$ cat src/rtl/mcpu_regfile_mp_pkg.sv
// Shared definitions for the MCPU multi-port register file: dump FSM state
// encodings and the default datapath widths used across the MCPU.
package mcpu_regfile_mp_pkg;

  localparam int MCPU_DATA_WIDTH = 8;
  localparam int MCPU_ADDR_WIDTH = 4;

  typedef enum logic [1:0] {
    DUMP_IDLE = 2'd0,
    DUMP_RUN  = 2'd1,
    DUMP_DONE = 2'd2
  } dump_state_e;

endpackage

$ cat src/rtl/mcpu_regfile_mp_dump_fsm.sv
// Dump engine for the register file: walks a pointer over every register with
// a valid/ready handshake and signals completion with a one-cycle pulse.
module mcpu_regfile_mp_dump_fsm
  import mcpu_regfile_mp_pkg::*;
#(
  parameter int ADDR_WIDTH = MCPU_ADDR_WIDTH
) (
  input  logic                  clk,
  input  logic                  reset,
  input  logic                  dump_start,
  input  logic                  dump_ready,
  output logic                  dump_valid,
  output logic [ADDR_WIDTH-1:0] dump_addr,
  output logic                  dump_done,
  output logic                  busy
);

  dump_state_e           state, state_next;
  logic [ADDR_WIDTH-1:0] ptr, ptr_next;

  always_ff @(posedge clk or negedge reset) begin
    if (!reset) begin
      state <= DUMP_IDLE;
      ptr   <= '0;
    end else begin
      state <= state_next;
      ptr   <= ptr_next;
    end
  end

  always_comb begin
    state_next = state;
    ptr_next   = ptr;
    dump_valid = 1'b0;
    dump_done  = 1'b0;
    case (state)
      DUMP_IDLE: begin
        if (dump_start) begin
          state_next = DUMP_RUN;
          ptr_next   = '0;
        end
      end
      DUMP_RUN: begin
        dump_valid = 1'b1;
        // The last beat moves to DONE instead of wrapping the pointer.
        if (dump_ready) begin
          if (ptr == '1) state_next = DUMP_DONE;
          else           ptr_next   = ptr + 1'b1;
        end
      end
      DUMP_DONE: begin
        dump_done  = 1'b1;
        ptr_next   = '0;
        state_next = DUMP_IDLE;
      end
      default: state_next = DUMP_IDLE;
    endcase
  end

  assign dump_addr = ptr;
  assign busy      = (state != DUMP_IDLE);

endmodule

$ cat src/rtl/mcpu_regfile_mp.sv
// Parametrised multi-port register file for the MCPU: two write ports, NUM_RD
// combinational read ports, optional bypass and hardwired R0, plus a dump engine.
module mcpu_regfile_mp
  import mcpu_regfile_mp_pkg::*;
#(
  parameter int DATA_WIDTH = MCPU_DATA_WIDTH,
  parameter int ADDR_WIDTH = MCPU_ADDR_WIDTH,
  parameter int NUM_RD     = 2,
  parameter int BYPASS     = 1,
  parameter int ZERO_REG   = 0
) (
  input  logic                         clk,
  input  logic                         reset,
  input  logic                         we0,
  input  logic [ADDR_WIDTH-1:0]        waddr0,
  input  logic [DATA_WIDTH-1:0]        wdata0,
  input  logic                         we1,
  input  logic [ADDR_WIDTH-1:0]        waddr1,
  input  logic [DATA_WIDTH-1:0]        wdata1,
  input  logic [NUM_RD*ADDR_WIDTH-1:0] rd_addr,
  output logic [NUM_RD*DATA_WIDTH-1:0] rd_data,
  input  logic                         clr,
  input  logic                         dump_start,
  input  logic                         dump_ready,
  output logic                         dump_valid,
  output logic [ADDR_WIDTH-1:0]        dump_addr,
  output logic [DATA_WIDTH-1:0]        dump_data,
  output logic                         dump_done,
  output logic                         busy
);

  localparam int DEPTH = 1 << ADDR_WIDTH;
  localparam bit BYP   = (BYPASS != 0);
  localparam bit ZR    = (ZERO_REG != 0);

  logic [DATA_WIDTH-1:0] regs [DEPTH];

  // Port 1 is written last so it wins a same-address collision; R0 stays
  // untouched when it is hardwired to zero.
  always_ff @(posedge clk or negedge reset) begin
    if (!reset) begin
      for (int i = 0; i < DEPTH; i++) regs[i] <= '0;
    end else if (clr) begin
      for (int i = 0; i < DEPTH; i++) regs[i] <= '0;
    end else begin
      if (we0 && !(ZR && waddr0 == '0)) regs[waddr0] <= wdata0;
      if (we1 && !(ZR && waddr1 == '0)) regs[waddr1] <= wdata1;
    end
  end

  for (genvar k = 0; k < NUM_RD; k++) begin : g_rd
    logic [ADDR_WIDTH-1:0] addr;
    logic [DATA_WIDTH-1:0] value;

    assign addr = rd_addr[k*ADDR_WIDTH +: ADDR_WIDTH];

    // A pending clear means the write data never lands, so bypass is skipped.
    always_comb begin
      value = regs[addr];
      if (BYP && !clr) begin
        if (we1 && waddr1 == addr)      value = wdata1;
        else if (we0 && waddr0 == addr) value = wdata0;
      end
      if (ZR && addr == '0) value = '0;
    end

    assign rd_data[k*DATA_WIDTH +: DATA_WIDTH] = value;
  end

  mcpu_regfile_mp_dump_fsm #(
    .ADDR_WIDTH(ADDR_WIDTH)
  ) u_dump (
    .clk       (clk),
    .reset     (reset),
    .dump_start(dump_start),
    .dump_ready(dump_ready),
    .dump_valid(dump_valid),
    .dump_addr (dump_addr),
    .dump_done (dump_done),
    .busy      (busy)
  );

  // Dump beats read the array directly so stalled beats see late writes.
  assign dump_data = (ZR && dump_addr == '0) ? '0 : regs[dump_addr];

endmodule

$ cat config.mk
export PLATFORM = ihp-sg13g2
export DESIGN_NAME = mcpu_regfile_mp
export DESIGN_NICKNAME = d
export VERILOG_FILES = /design/src/rtl/mcpu_regfile_mp_pkg.sv /design/src/rtl/mcpu_regfile_mp_dump_fsm.sv /design/src/rtl/mcpu_regfile_mp.sv
export SDC_FILE = /design/constraint.sdc
export NUM_CORES = 1
export LEC_CHECK = 0
export BUFFER_PORTS_ARGS = -buffer_cell sg13g2_buf_2
export CAP_MARGIN = 0
export CELL_PAD_IN_SITES_DETAIL_PLACEMENT = 1
export CELL_PAD_IN_SITES_GLOBAL_PLACEMENT = 1
export CORE_ASPECT_RATIO = 1.2
export CORE_UTILIZATION = 55
export DETAILED_ROUTE_END_ITERATION = 10
export PLACE_DENSITY = 0.95
export SYNTH_ARGS = -nofsm -noshare
export SYNTH_HDL_FRONTEND = slang
export SYNTH_SLANG_ARGS = --single-unit
$ cat constraint.sdc
create_clock -name clk -period 1.65 [get_ports clk]
set_input_delay 0.0825 -clock clk [delete_from_list [all_inputs] [get_ports clk]]
set_output_delay 0.0825 -clock clk [all_outputs]
set_load 0.05 [all_outputs]
==> metrics.md, run 1 <==
| Metric | Value |
|---|---|
| Outcome | finished, violations left |
| Failing checks | max-fanout violations, negative setup slack |
| FMAX | 553.6 MHz |
| Crit-path max cell delay | 0.26 ns |
| Final Util | 63.93% |
| Initial antenna violation count | 0 |
| Maximum Capacitance Violations | 0 |
| Hold crit path type | primary input to flop |
| Worst-Margin Slew | 0.4676 ns |
| WS Path Type | flop to output pin |
| Slew HR | 81.35% |
| Row count | 55 |
| Critical Path Source | regs[35] |
| Final antenna-violating net count | 0 |
| Clk slew on worst S/H paths | 0.03 ns |
| Syn Nets | 1251 |
| CP top delay family | compound AO/OA/AOI/OAI gates |
| Nets | 1463 |
| IO Pins | 70 |
| Peak supply drop | 7.873 mV |
| DIE WIDTH | 210.3 um |
| Synthesized area per cell | 16.74 sq um |
| Worst setup EP type | output pin |
| Post-synthesis sequential area ratio | 32.35% |
| Dpl ws | 0.09826 ns |
| Synthesis Warnings | 1 |
| Pins over their fanout limit | 1 |
| Layout Skew | 0.001778 ns |
| Vias in the first global route | 11910 |
| Startpoint Class | flop |
| ANT cells | 0 |
| CTS root buffer | buf_8 |
| CTS Buf Count | 49 |
| Final setup viols | 15 |
| Largest net degree at the start of global routing | 17 |
| Worst-Skew Late Latency | 0.38 ns |
| Reg2reg path depth | 6 |
| Setup TNS | -0.5622 ns |
| Hold Slack | 0.09450 ns |
| Die area | 51620 sq um |
| Via count | 13618 |
| Overall global routing resource usage | 18.91% |
| Tmin final | 1.806 ns |
| Final worst path period share | 109.5% |
| Most frequent CP cell | a221oi_1 |
| Final Hold Viols | 0 |
| Pwr/cell area | 545.9 nW/um^2 |
| Drt wl/cell | 57.57 um |
| Placeable Area | 36320 sq um |
| Most common cell after layout, fill and taps aside | nor2_1 |
| Crit path DAT | 1.72 ns |
| Metal4 routed WL | 16.78 mm |
| Die Y | 245.4 um |
| R2r endpoint | u_dump.state[0] |
| DR WL Metal3 | 29.43 mm |
| GRT overflow | 0 |
| Routability Congestion | 0.5915 |
| CP Max Fanout | 4 |
| DRT Metal2 WL | 34.87 mm |
| Syn Inst Count | 1212 |
| CP required | 1.57 ns |
| Fillcell total | 2234 |
| Final WL | 82.22 mm |
| Area delta synth->final | 14.45% |
| RSZ-0062 raised after global routing | true |
| Starting Density | 55.86% |
| Drt via density | 9.536 |
| CP bufs+invs | 1 |
| Max Root-Sink Buffers | 3 |
| Post-route DRC violation count | 0 |
| Final Slew Violations | 0 |
| Fraction of layout cells with a size suffix above 1 | 16.88% |
| Post-DP HPWL | 50.86 mm |
| Pleak | 821.1 nW |
| Unique cell type count in the Yosys netlist | 32 |
| Max H-tree Level | 5 |
| Reg-to-reg slack, setup | 0.02 ns |
| CTS tree | built |
| PnR worst setup slack | -0.1565 ns |
| WP depth | 6 |
| Fin cells | 1428 |
| First-pass GRT wire length | 106.8 mm |
| Critical path capture point | rd_data[3] |
| Port buffer count | 69 |
| Commonest non-fill, non-tap cells in the layout | 258 x nor2_1, 180 x buf_1, 141 x nor3_1 |
| Worst r2r src | u_dump.dump_addr[1] |
| Critical-path cell list | mux4_1 > nand3_1 > nand2_1 > a221oi_1 > a221oi_1 > buf_4 |
| Drt initial violations | 1959 |
| Tapcells | 0 |
| Clk sinks | 134 |
| Slowest CP cell | dfrbpq_2 |
| Inst Count DP | 1334 |
| Synthesized flop and latch total | 134 |
| Drt first pass iters | 5 |
| Post-Syn Area | 20290 sq um |
==> stage by stage <==
step,instance area [sq um],power (mW)
after floorplan,20290,7.006
after detailed placement,20930,7.759
after global routing,23220,12.86
after global placement,20930,7.630
after CTS,22880,12.19
final,23220,12.68
==> sequential cells by signal (all words and copies together), names as in the netlist <==
name / count
regs: 128
u_dump.dump_addr: 4
u_dump.state: 2
==> metal layers <==
layer | vias up | share of wire (%) | track usage (%)
Metal5 | - | 1.4 | 0.03359
Metal3 | 1847 | 36 | 24.33
Metal2 | 6589 | 42 | 49.25
Metal4 | 212 | 20 | 5.517
Metal1 | 4970 | - | -
==> layout make-up <==
class | instances | area, sq um | share of cell area (%)
Clock buffer | 49 | 1504 | 6.477
Clock inverter | 6 | 32.66 | 0.1406
Inverter | 11 | 59.88 | 0.2578
Multi-Input combinational cell | 924 | 12110 | 52.14
Sequential cell | 134 | 6646 | 28.62
Timing Repair Buffer | 304 | 2870 | 12.36
==> what timing repair did <==
item / CTS / global route
setup buffers: 8 / 21
gates resized for setup: 47 / 51
endpoints found under the hold margin: 28 / 0
hold buffers: 10 / 0
pin swaps: 8 / 15
endpoints found under the setup margin: 11 / 19
==> synthesized netlist by cell type <==
| cell | n | area [sq um] |
|---|---|---|
| nor2_1 | 259 | 1880 |
| nor3_1 | 141 | 1279 |
| dfrbpq_1 | 134 | 6564 |
| mux2_1 | 125 | 2268 |
| mux4_1 | 88 | 3353 |
| buf_1 | 60 | 435.5 |
| nand3_1 | 48 | 435.5 |
| buf_2 | 45 | 408.2 |
| a221oi_1 | 43 | 624.2 |
| nand2_1 | 41 | 297.6 |
| nor2b_1 | 38 | 344.7 |
| o21ai_1 | 30 | 272.2 |
| buf_8 | 20 | 471.7 |
| buf_4 | 18 | 261.3 |
| xor2_1 | 14 | 203.2 |
| nand2b_1 | 13 | 117.9 |
| a22oi_1 | 12 | 130.2 |
| nand3b_1 | 12 | 152.4 |
| inv_1 | 11 | 59.88 |
| nor3_2 | 10 | 163.3 |
| and2_1 | 9 | 81.65 |
| or2_1 | 9 | 81.65 |
| a21oi_1 | 6 | 54.43 |
| nor2_2 | 6 | 65.32 |
| nand2_2 | 4 | 43.55 |
| nor4_2 | 4 | 87.09 |
| and3_1 | 3 | 38.10 |
| nand4_1 | 3 | 32.66 |
| nand2b_2 | 2 | 29.03 |
| xnor2_1 | 2 | 29.03 |
| nor2b_2 | 1 | 12.70 |
| or3_1 | 1 | 12.70 |
==> report_power, final <==
group	internal (mW)	switching [mW]	total (mW)
Clock	2.89	1.40	4.29
Sequential	4.61	0.195	4.81
Combinational	1.73	1.85	3.58
Total	9.23	3.44	12.7
==> worst min path at each step <==
stage / from / endpoint / slack [ns] / depth (start not counted)
finish: wdata0[7] / regs[47] / 0.09 / 4
global route: wdata0[0] / regs[24] / 0.07 / 4
CTS: wdata0[4] / regs[4] / 0.03 / 4
detailed placement: dump_ready / u_dump.state[1] / 0.28 / 3
global placement: dump_start / u_dump.state[0] / 0.27 / 3
floorplan: reset / regs[0] / 0.18 / 0
==> tightest hold or removal path, cell delays in order <==
cell and delay (ns):
buf_2 0.11, mux2_1 0.14, nor2_1 0.06, nor3_1 0.04
==> cells by family after synthesis <==
| group | share of synthesized area, % |
|---|---|
| and+or+nand+nor | 25.41 |
| buffers and inverters | 8.066 |
| muxes | 27.70 |
| xor gates and xnor gates | 1.145 |
| DFF | 32.35 |
| AOI/OAI and AO/OA | 5.327 |
Note: power is estimated with default switching activity, not from simulation.
==> inputs of run 2 (changes only) <==
--- a/config.mk
+++ b/config.mk
@@ -5,7 +5,7 @@
 export SDC_FILE = /design/constraint.sdc
 export NUM_CORES = 1
 export LEC_CHECK = 0
-export BUFFER_PORTS_ARGS = -buffer_cell sg13g2_buf_2
+export BUFFER_PORTS_ARGS = -buffer_cell sg13g2_buf_4
 export CAP_MARGIN = 0
 export CELL_PAD_IN_SITES_DETAIL_PLACEMENT = 1
 export CELL_PAD_IN_SITES_GLOBAL_PLACEMENT = 1
==> run 2 against run 1 <==
The run still ends with max-fanout violations, negative setup slack unresolved. Count of clock-buffer cells in the layout unchanged. Sequential power about the same. Clock power up 2%. Clock skew up 0.0048 ns. Die area unchanged. Final cell count down 0.91%.
==> metrics.md, run 2 (synthesis results as in run 1) <==
| Metric | Value |
|---|---|
| Final Slew Violations | 0 |
| Hold crit path type | primary input to flop |
| ANT cells | 0 |
| Starting Density | 55.86% |
| Slew HR | 80.49% |
| Slowest CP cell | dfrbpq_1 |
| Row count | 55 |
| Post-DP HPWL | 52.08 mm |
| Final worst path period share | 106.6% |
| Tapcells | 0 |
| Final antenna-violating net count | 0 |
| RSZ-0062 raised after global routing | true |
| PnR worst setup slack | -0.1089 ns |
| Area delta synth->final | 15.82% |
| Final Hold Viols | 0 |
| WS Path Type | flop to output pin |
| First-pass GRT wire length | 112.6 mm |
| IO Pins | 70 |
| Post-route DRC violation count | 0 |
| Max reg flops | 128 |
| Initial antenna violation count | 0 |
| Critical-path cell list | mux4_1 > a22oi_1 > nand3_1 > o21ai_1 > nand3_1 > buf_4 |
| DRT Metal2 WL | 34.24 mm |
| Setup TNS | -0.5093 ns |
| Fraction of layout cells with a size suffix above 1 | 16.61% |
| Port buffer count | 69 |
| Final WL | 85.98 mm |
| Inst Count DP | 1336 |
| Clk slew on worst S/H paths | 0.03 ns |
| Maximum Capacitance Violations | 0 |
| Nets | 1450 |
| Drt wl/cell | 60.76 um |
| DR WL Metal3 | 30.12 mm |
| Crit-path max cell delay | 0.25 ns |
| DIE WIDTH | 210.3 um |
| Failing checks | max-fanout violations, negative setup slack |
| Tmin final | 1.759 ns |
| FMAX | 568.5 MHz |
| Routability Congestion | 0.5724 |
| Worst-Margin Slew | 0.4893 ns |
| Die Y | 245.4 um |
| Clk sinks | 134 |
| CP top delay family | simple AND/OR/NAND/NOR gates |
| Drt via density | 9.644 |
| Outcome | finished, violations left |
| Pwr/cell area | 553.7 nW/um^2 |
| Crit path DAT | 1.68 ns |
| CP required | 1.57 ns |
| Fillcell total | 2217 |
| Die area | 51620 sq um |
| Dpl ws | 0.1681 ns |
| Peak supply drop | 12.22 mV |
| Vias in the first global route | 12137 |
| Pins over their fanout limit | 1 |
| Drt initial violations | 2290 |
| Fin cells | 1415 |
| Drt first pass iters | 7 |
| Placeable Area | 36320 sq um |
| CTS root buffer | buf_8 |
| GRT overflow | 0 |
| Final setup viols | 11 |
| Layout Skew | 0.006608 ns |
| Most common cell after layout, fill and taps aside | nor2_1 |
| Final Util | 64.70% |
| Largest reg by FF count | regs |
| Startpoint Class | flop |
| Via count | 13646 |
| CTS Buf Count | 49 |
| Max Root-Sink Buffers | 3 |
| Largest net degree at the start of global routing | 17 |
| Pleak | 813.1 nW |
| Metal4 routed WL | 20.12 mm |
| CP bufs+invs | 1 |
| Most frequent CP cell | nand3_1 |
| CTS tree | built |
| Overall global routing resource usage | 20.25% |
| CP Max Fanout | 4 |
| Worst setup EP type | output pin |
| Worst-Skew Late Latency | 0.39 ns |
| Max H-tree Level | 5 |
| Commonest non-fill, non-tap cells in the layout | 257 x nor2_1, 163 x buf_1, 141 x nor3_1 |
## run 2: area by class of cell
type	instances	area, sq um	area share (%)
clock inverters	6	32.66	0.1390
repair buffers	291	3146	13.39
multi-input cells	924	12140	51.64
flip-flops and latches	134	6619	28.17
inverters	11	61.69	0.2625
clock buffers	49	1504	6.401
## run 2: final timing paths
check	slack [ns]	to	cells after the start	start
setup / recovery	-0.11	rd_data[15]	6	regs[23]
hold / removal	0.04	regs[42]	4	wdata0[2]
setup reg to reg	0.17	u_dump.state[0]	6	u_dump.dump_addr[1]
hold reg to reg	0.41	u_dump.dump_addr[3]	2	u_dump.state[0]
max in group asynchronous	1.07	regs[37]	3	reset
min in group asynchronous	0.10	regs[71]	2	reset
## run 2: routing by layer
| metal | up-vias | share of wire (%) | global-route usage [%] |
|---|---|---|---|
| Metal1 | 4964 | - | - |
| Metal4 | 252 | 23 | 9.985 |
| Metal2 | 6438 | 40 | 49.90 |
| Metal3 | 1992 | 35 | 25.05 |
| Metal5 | - | 1.7 | 0.08061 |
## run 2: where the power goes
part           internal, mW  total [mW]  switching [mW]
Sequential             4.61        4.82           0.210
Combinational          1.89        3.82            1.93
Clock                  2.89        4.37            1.48
## run 2: repair_timing
action,in CTS,in global routing
setup buffers,2,9
hold buffers,13,0
endpoints found under the hold margin,30,0
gates resized for setup,34,58
setup endpoints to repair,10,15
pin swaps,5,16
## run 2: through the flow
step	instance area (sq um)	hold WS, ns	power (mW)
floorplan	20290	0.1787	7.006
global placement	21260	0.2625	7.693
detailed placement	21260	0.2688	7.830
CTS	23120	0.01070	12.20
global route	23500	0.01194	13.19
finish	23500	0.04494	13.01
## run 2: worst register-to-register path, stage delays in order, from the launching register on
cell,delay [ns]
dfrbpq_2,0.22
buf_4,0.13
buf_1,0.17
nand4_1,0.28
nor2_1,0.13
nor3_1,0.06
dlygate4sd3_1,0.38
==> inputs of run 3 (changes only) <==
--- a/config.mk
+++ b/config.mk
@@ -5,14 +5,15 @@
 export SDC_FILE = /design/constraint.sdc
 export NUM_CORES = 1
 export LEC_CHECK = 0
+export ABC_AREA = 1
 export BUFFER_PORTS_ARGS = -buffer_cell sg13g2_buf_4
 export CAP_MARGIN = 0
 export CELL_PAD_IN_SITES_DETAIL_PLACEMENT = 1
 export CELL_PAD_IN_SITES_GLOBAL_PLACEMENT = 1
 export CORE_ASPECT_RATIO = 1.2
-export CORE_UTILIZATION = 55
+export CORE_UTILIZATION = 51
 export DETAILED_ROUTE_END_ITERATION = 10
-export PLACE_DENSITY = 0.95
+export PLACE_DENSITY_LB_ADDON = 0.2
 export SYNTH_ARGS = -nofsm -noshare
 export SYNTH_HDL_FRONTEND = slang
 export SYNTH_SLANG_ARGS = --single-unit
==> constraint.sdc (replaced) <==
create_clock -name clk -period 1.65 [get_ports clk]
set_input_delay 0.33 -clock clk [delete_from_list [all_inputs] [get_ports clk]]
set_output_delay 0.33 -clock clk [all_outputs]
set_load 0.05 [all_outputs]
==> run 3 against run 2 <==
The run still ends with max-fanout violations, negative setup slack unresolved. Clock power hardly changed. Via count rose by 36%. Global-route usage increased by 1.2 points. Setup slack worse by 0.30 ns. Worst hold slack improved by 0.14 ns. Final cell count is 58% higher. Combinational power rose by 32%. Critical path depth is 3 higher. Critical endpoint is now dump_data[3].
==> metrics.md, run 3 <==
| Metric | Value |
|---|---|
| Unique cell type count in the Yosys netlist | 25 |
| Largest cells by area after synthesis | dfrbpq_1 31%, nand2_1 16%, nand3_1 12%, o21ai_1 9.6%, a21oi_1 7.7% |
| Outcome | finished, violations left |
| Routability Congestion | 0.6184 |
| Die Y | 257.7 um |
| Post-DP HPWL | 66.22 mm |
| Drt wl/cell | 48.37 um |
| Max H-tree Level | 5 |
| Worst-Margin Slew | 0.3654 ns |
| Fraction of layout cells with a size suffix above 1 | 25.87% |
| Synthesized flop and latch total | 134 |
| GRT overflow | 0 |
| Post-synthesis sequential area ratio | 31.15% |
| Area of the multi-input gates | 12570 sq um |
| Tapcells | 0 |
| Row count | 58 |
| Top-count cell post-synth | nand2_1 |
| Largest reg by FF count | regs |
| FF+latch area | 6699 sq um |
| Peak supply drop | 8.257 mV |
| PnR worst setup slack | -0.4093 ns |
| Nets | 2276 |
| Metal4 routed WL | 24.84 mm |
| Pwr/cell area | 506.1 nW/um^2 |
| Area delta synth->final | 33.74% |
| DR WL Metal3 | 39.54 mm |
| Final Slew Violations | 0 |
| Max reg flops | 128 |
| DRT Metal2 WL | 42.10 mm |
| Clk sinks | 134 |
| Synthesis Warnings | 1 |
| Design Area, Final | 28180 sq um |
| CP required | 1.32 ns |
| Crit path DAT | 1.73 ns |
| Vias in the first global route | 15479 |
| Pleak | 711.3 nW |
| Clk slew on worst S/H paths | 0.03 ns |
| Most frequent cells after synthesis | 453 x nand2_1, 270 x nand3_1, 223 x o21ai_1 |
| Pins over their fanout limit | 1 |
| DIE WIDTH | 220.6 um |
| Most common cell after layout, fill and taps aside | nand2_1 |
| CTS root buffer | buf_8 |
| Overall global routing resource usage | 21.44% |
| Placed Instance Area | 24050 sq um |
| Hold crit path type | primary input to flop |
| Worst-Skew Late Latency | 0.38 ns |
| Final worst path period share | 124.8% |
| Synth Flop Type | dfrbpq_1 |
| Via count | 18491 |
| Fillcell total | 2898 |
| Hold_buf cts | 0 |
| Post-route DRC violation count | 0 |
| Initial antenna violation count | 0 |
| WS Path Type | flop to output pin |
| Final setup viols | 24 |
| Drt via density | 8.248 |
| Top cell type's share of synthesized area | 31.15% |
| Final antenna-violating net count | 0 |
| Largest net degree at the start of global routing | 17 |
| Inst Count DP | 2123 |
| Maximum Capacitance Violations | 0 |
| ANT cells | 0 |
| Drt first pass iters | 8 |
| Worst setup EP type | output pin |
| RSZ-0062 raised after global routing | true |
| Synthesized area per cell | 11.31 sq um |
| Post-Syn Area | 21070 sq um |
| Slew HR | 85.43% |
| Port buffer count | 69 |
| CTS Buf Count | 49 |
| CTS tree | built |
| Syn Nets | 1903 |
| Die area | 56840 sq um |
| CP Max Fanout | 8 |
| Layout Skew | 0.003996 ns |
| Commonest non-fill, non-tap cells in the layout | 369 x nand2_1, 270 x nand3_1, 223 x o21ai_1 |
| Startpoint Class | flop |
| Final Hold Viols | 0 |
| Drt initial violations | 2843 |
| Final WL | 108.4 mm |
| Syn Inst Count | 1864 |
| IO Pins | 70 |
| Fin cells | 2242 |
| Hold Slack | 0.1838 ns |
| Max Root-Sink Buffers | 3 |
| Yosys top cell by area | dfrbpq_1 |
| Failing checks | max-fanout violations, negative setup slack |
| Tmin final | 2.059 ns |
| FMAX | 485.6 MHz |
| First-pass GRT wire length | 132.4 mm |
| Placeable Area | 40620 sq um |
| Starting Density | 51.88% |
==> run 3: changes by cell type in the layout (fill, tap and decap cells not counted), sizes merged, moves of 43 or more <==
cell,previous run,this run
nand2,45,482
nand3,48,270
buf,327,533
o21ai,30,223
a21oi,6,179
mux2,125,0
inv,17,131
nor3,151,40
mux4,88,0
nor2,265,186
a221oi,43,0
==> run 3: what timing repair did <==
| item | CTS | global route |
|---|---|---|
| gates resized for setup | 154 | 219 |
| pin swaps | 51 | 136 |
| endpoints found under the setup margin | 24 | 24 |
| setup buffers | 29 | 35 |
==> run 3: layer usage <==
| layer | global-route usage [%] | part of all wire (%) |
|---|---|---|
| Metal2 | 52.22 | 39 |
| Metal3 | 29.57 | 36 |
| Metal4 | 6.793 | 23 |
| Metal5 | 0.2594 | 1.8 |
==> run 3: final timing paths <==
check                               startpoint                   to  slack (ns)  cells after the start
min in group asynchronous                reset             regs[46]        0.32                      2
max in group asynchronous                reset            regs[107]        0.89                      3
setup / recovery           u_dump.dump_addr[2]         dump_data[3]       -0.41                      9
hold reg to reg                       regs[84]             regs[84]        0.37                      2
hold / removal                      dump_start      u_dump.state[0]        0.18                      3
setup reg to reg           u_dump.dump_addr[1]  u_dump.dump_addr[2]        0.14                     11
==> run 3: layout make-up <==
type	instances	area share [%]
multi-input combinational	1444	44.61
inverter	125	3.000
clock inverter	6	0.1159
clock buffer	50	5.362
timing repair buffer	483	23.14
sequential	134	23.77
==> run 3: report_power, final <==
part           total (mW)  internal, mW  switching [mW]
logic                5.05          1.96            3.08
clock network        4.40          2.90            1.50
registers            4.82          4.64           0.177
total                14.3          9.50            4.76
==> run 3: critical path, cell delays in order, from the launching register on <==
cell and delay (ns):
dfrbpq_2 0.25, inv_4 0.06, buf_4 0.14, nor2_2 0.09, buf_8 0.10, buf_2 0.11
a22oi_1 0.12, nand4_1 0.21, a21oi_2 0.14, buf_8 0.12
==> run 3: per-stage QoR <==
step / TNS, ns / power, mW / utilization (%) / setup slack (ns)
after floorplan: 0 / 6.757 / - / 0.03826
after global placement: -0.8525 / 8.370 / 59.21 / -0.1120
after detailed placement: -1.599 / 8.469 / 59.21 / -0.1363
after CTS: -2.230 / 13.28 / 65.71 / -0.3068
after global routing: -5.652 / 14.51 / 69.39 / -0.4863
final: -4.317 / 14.27 / 69.39 / -0.4093
==> run 3: logic make-up after synthesis <==
family | count (synthesis) | synth area share (%)
buffers and inverters | 286 | 11.17
AO/OA/AOI/OAI | 416 | 18.03
XOR/XNOR | 7 | 0.4821
AND/OR/NAND/NOR | 1021 | 39.17
flip-flops | 134 | 31.15
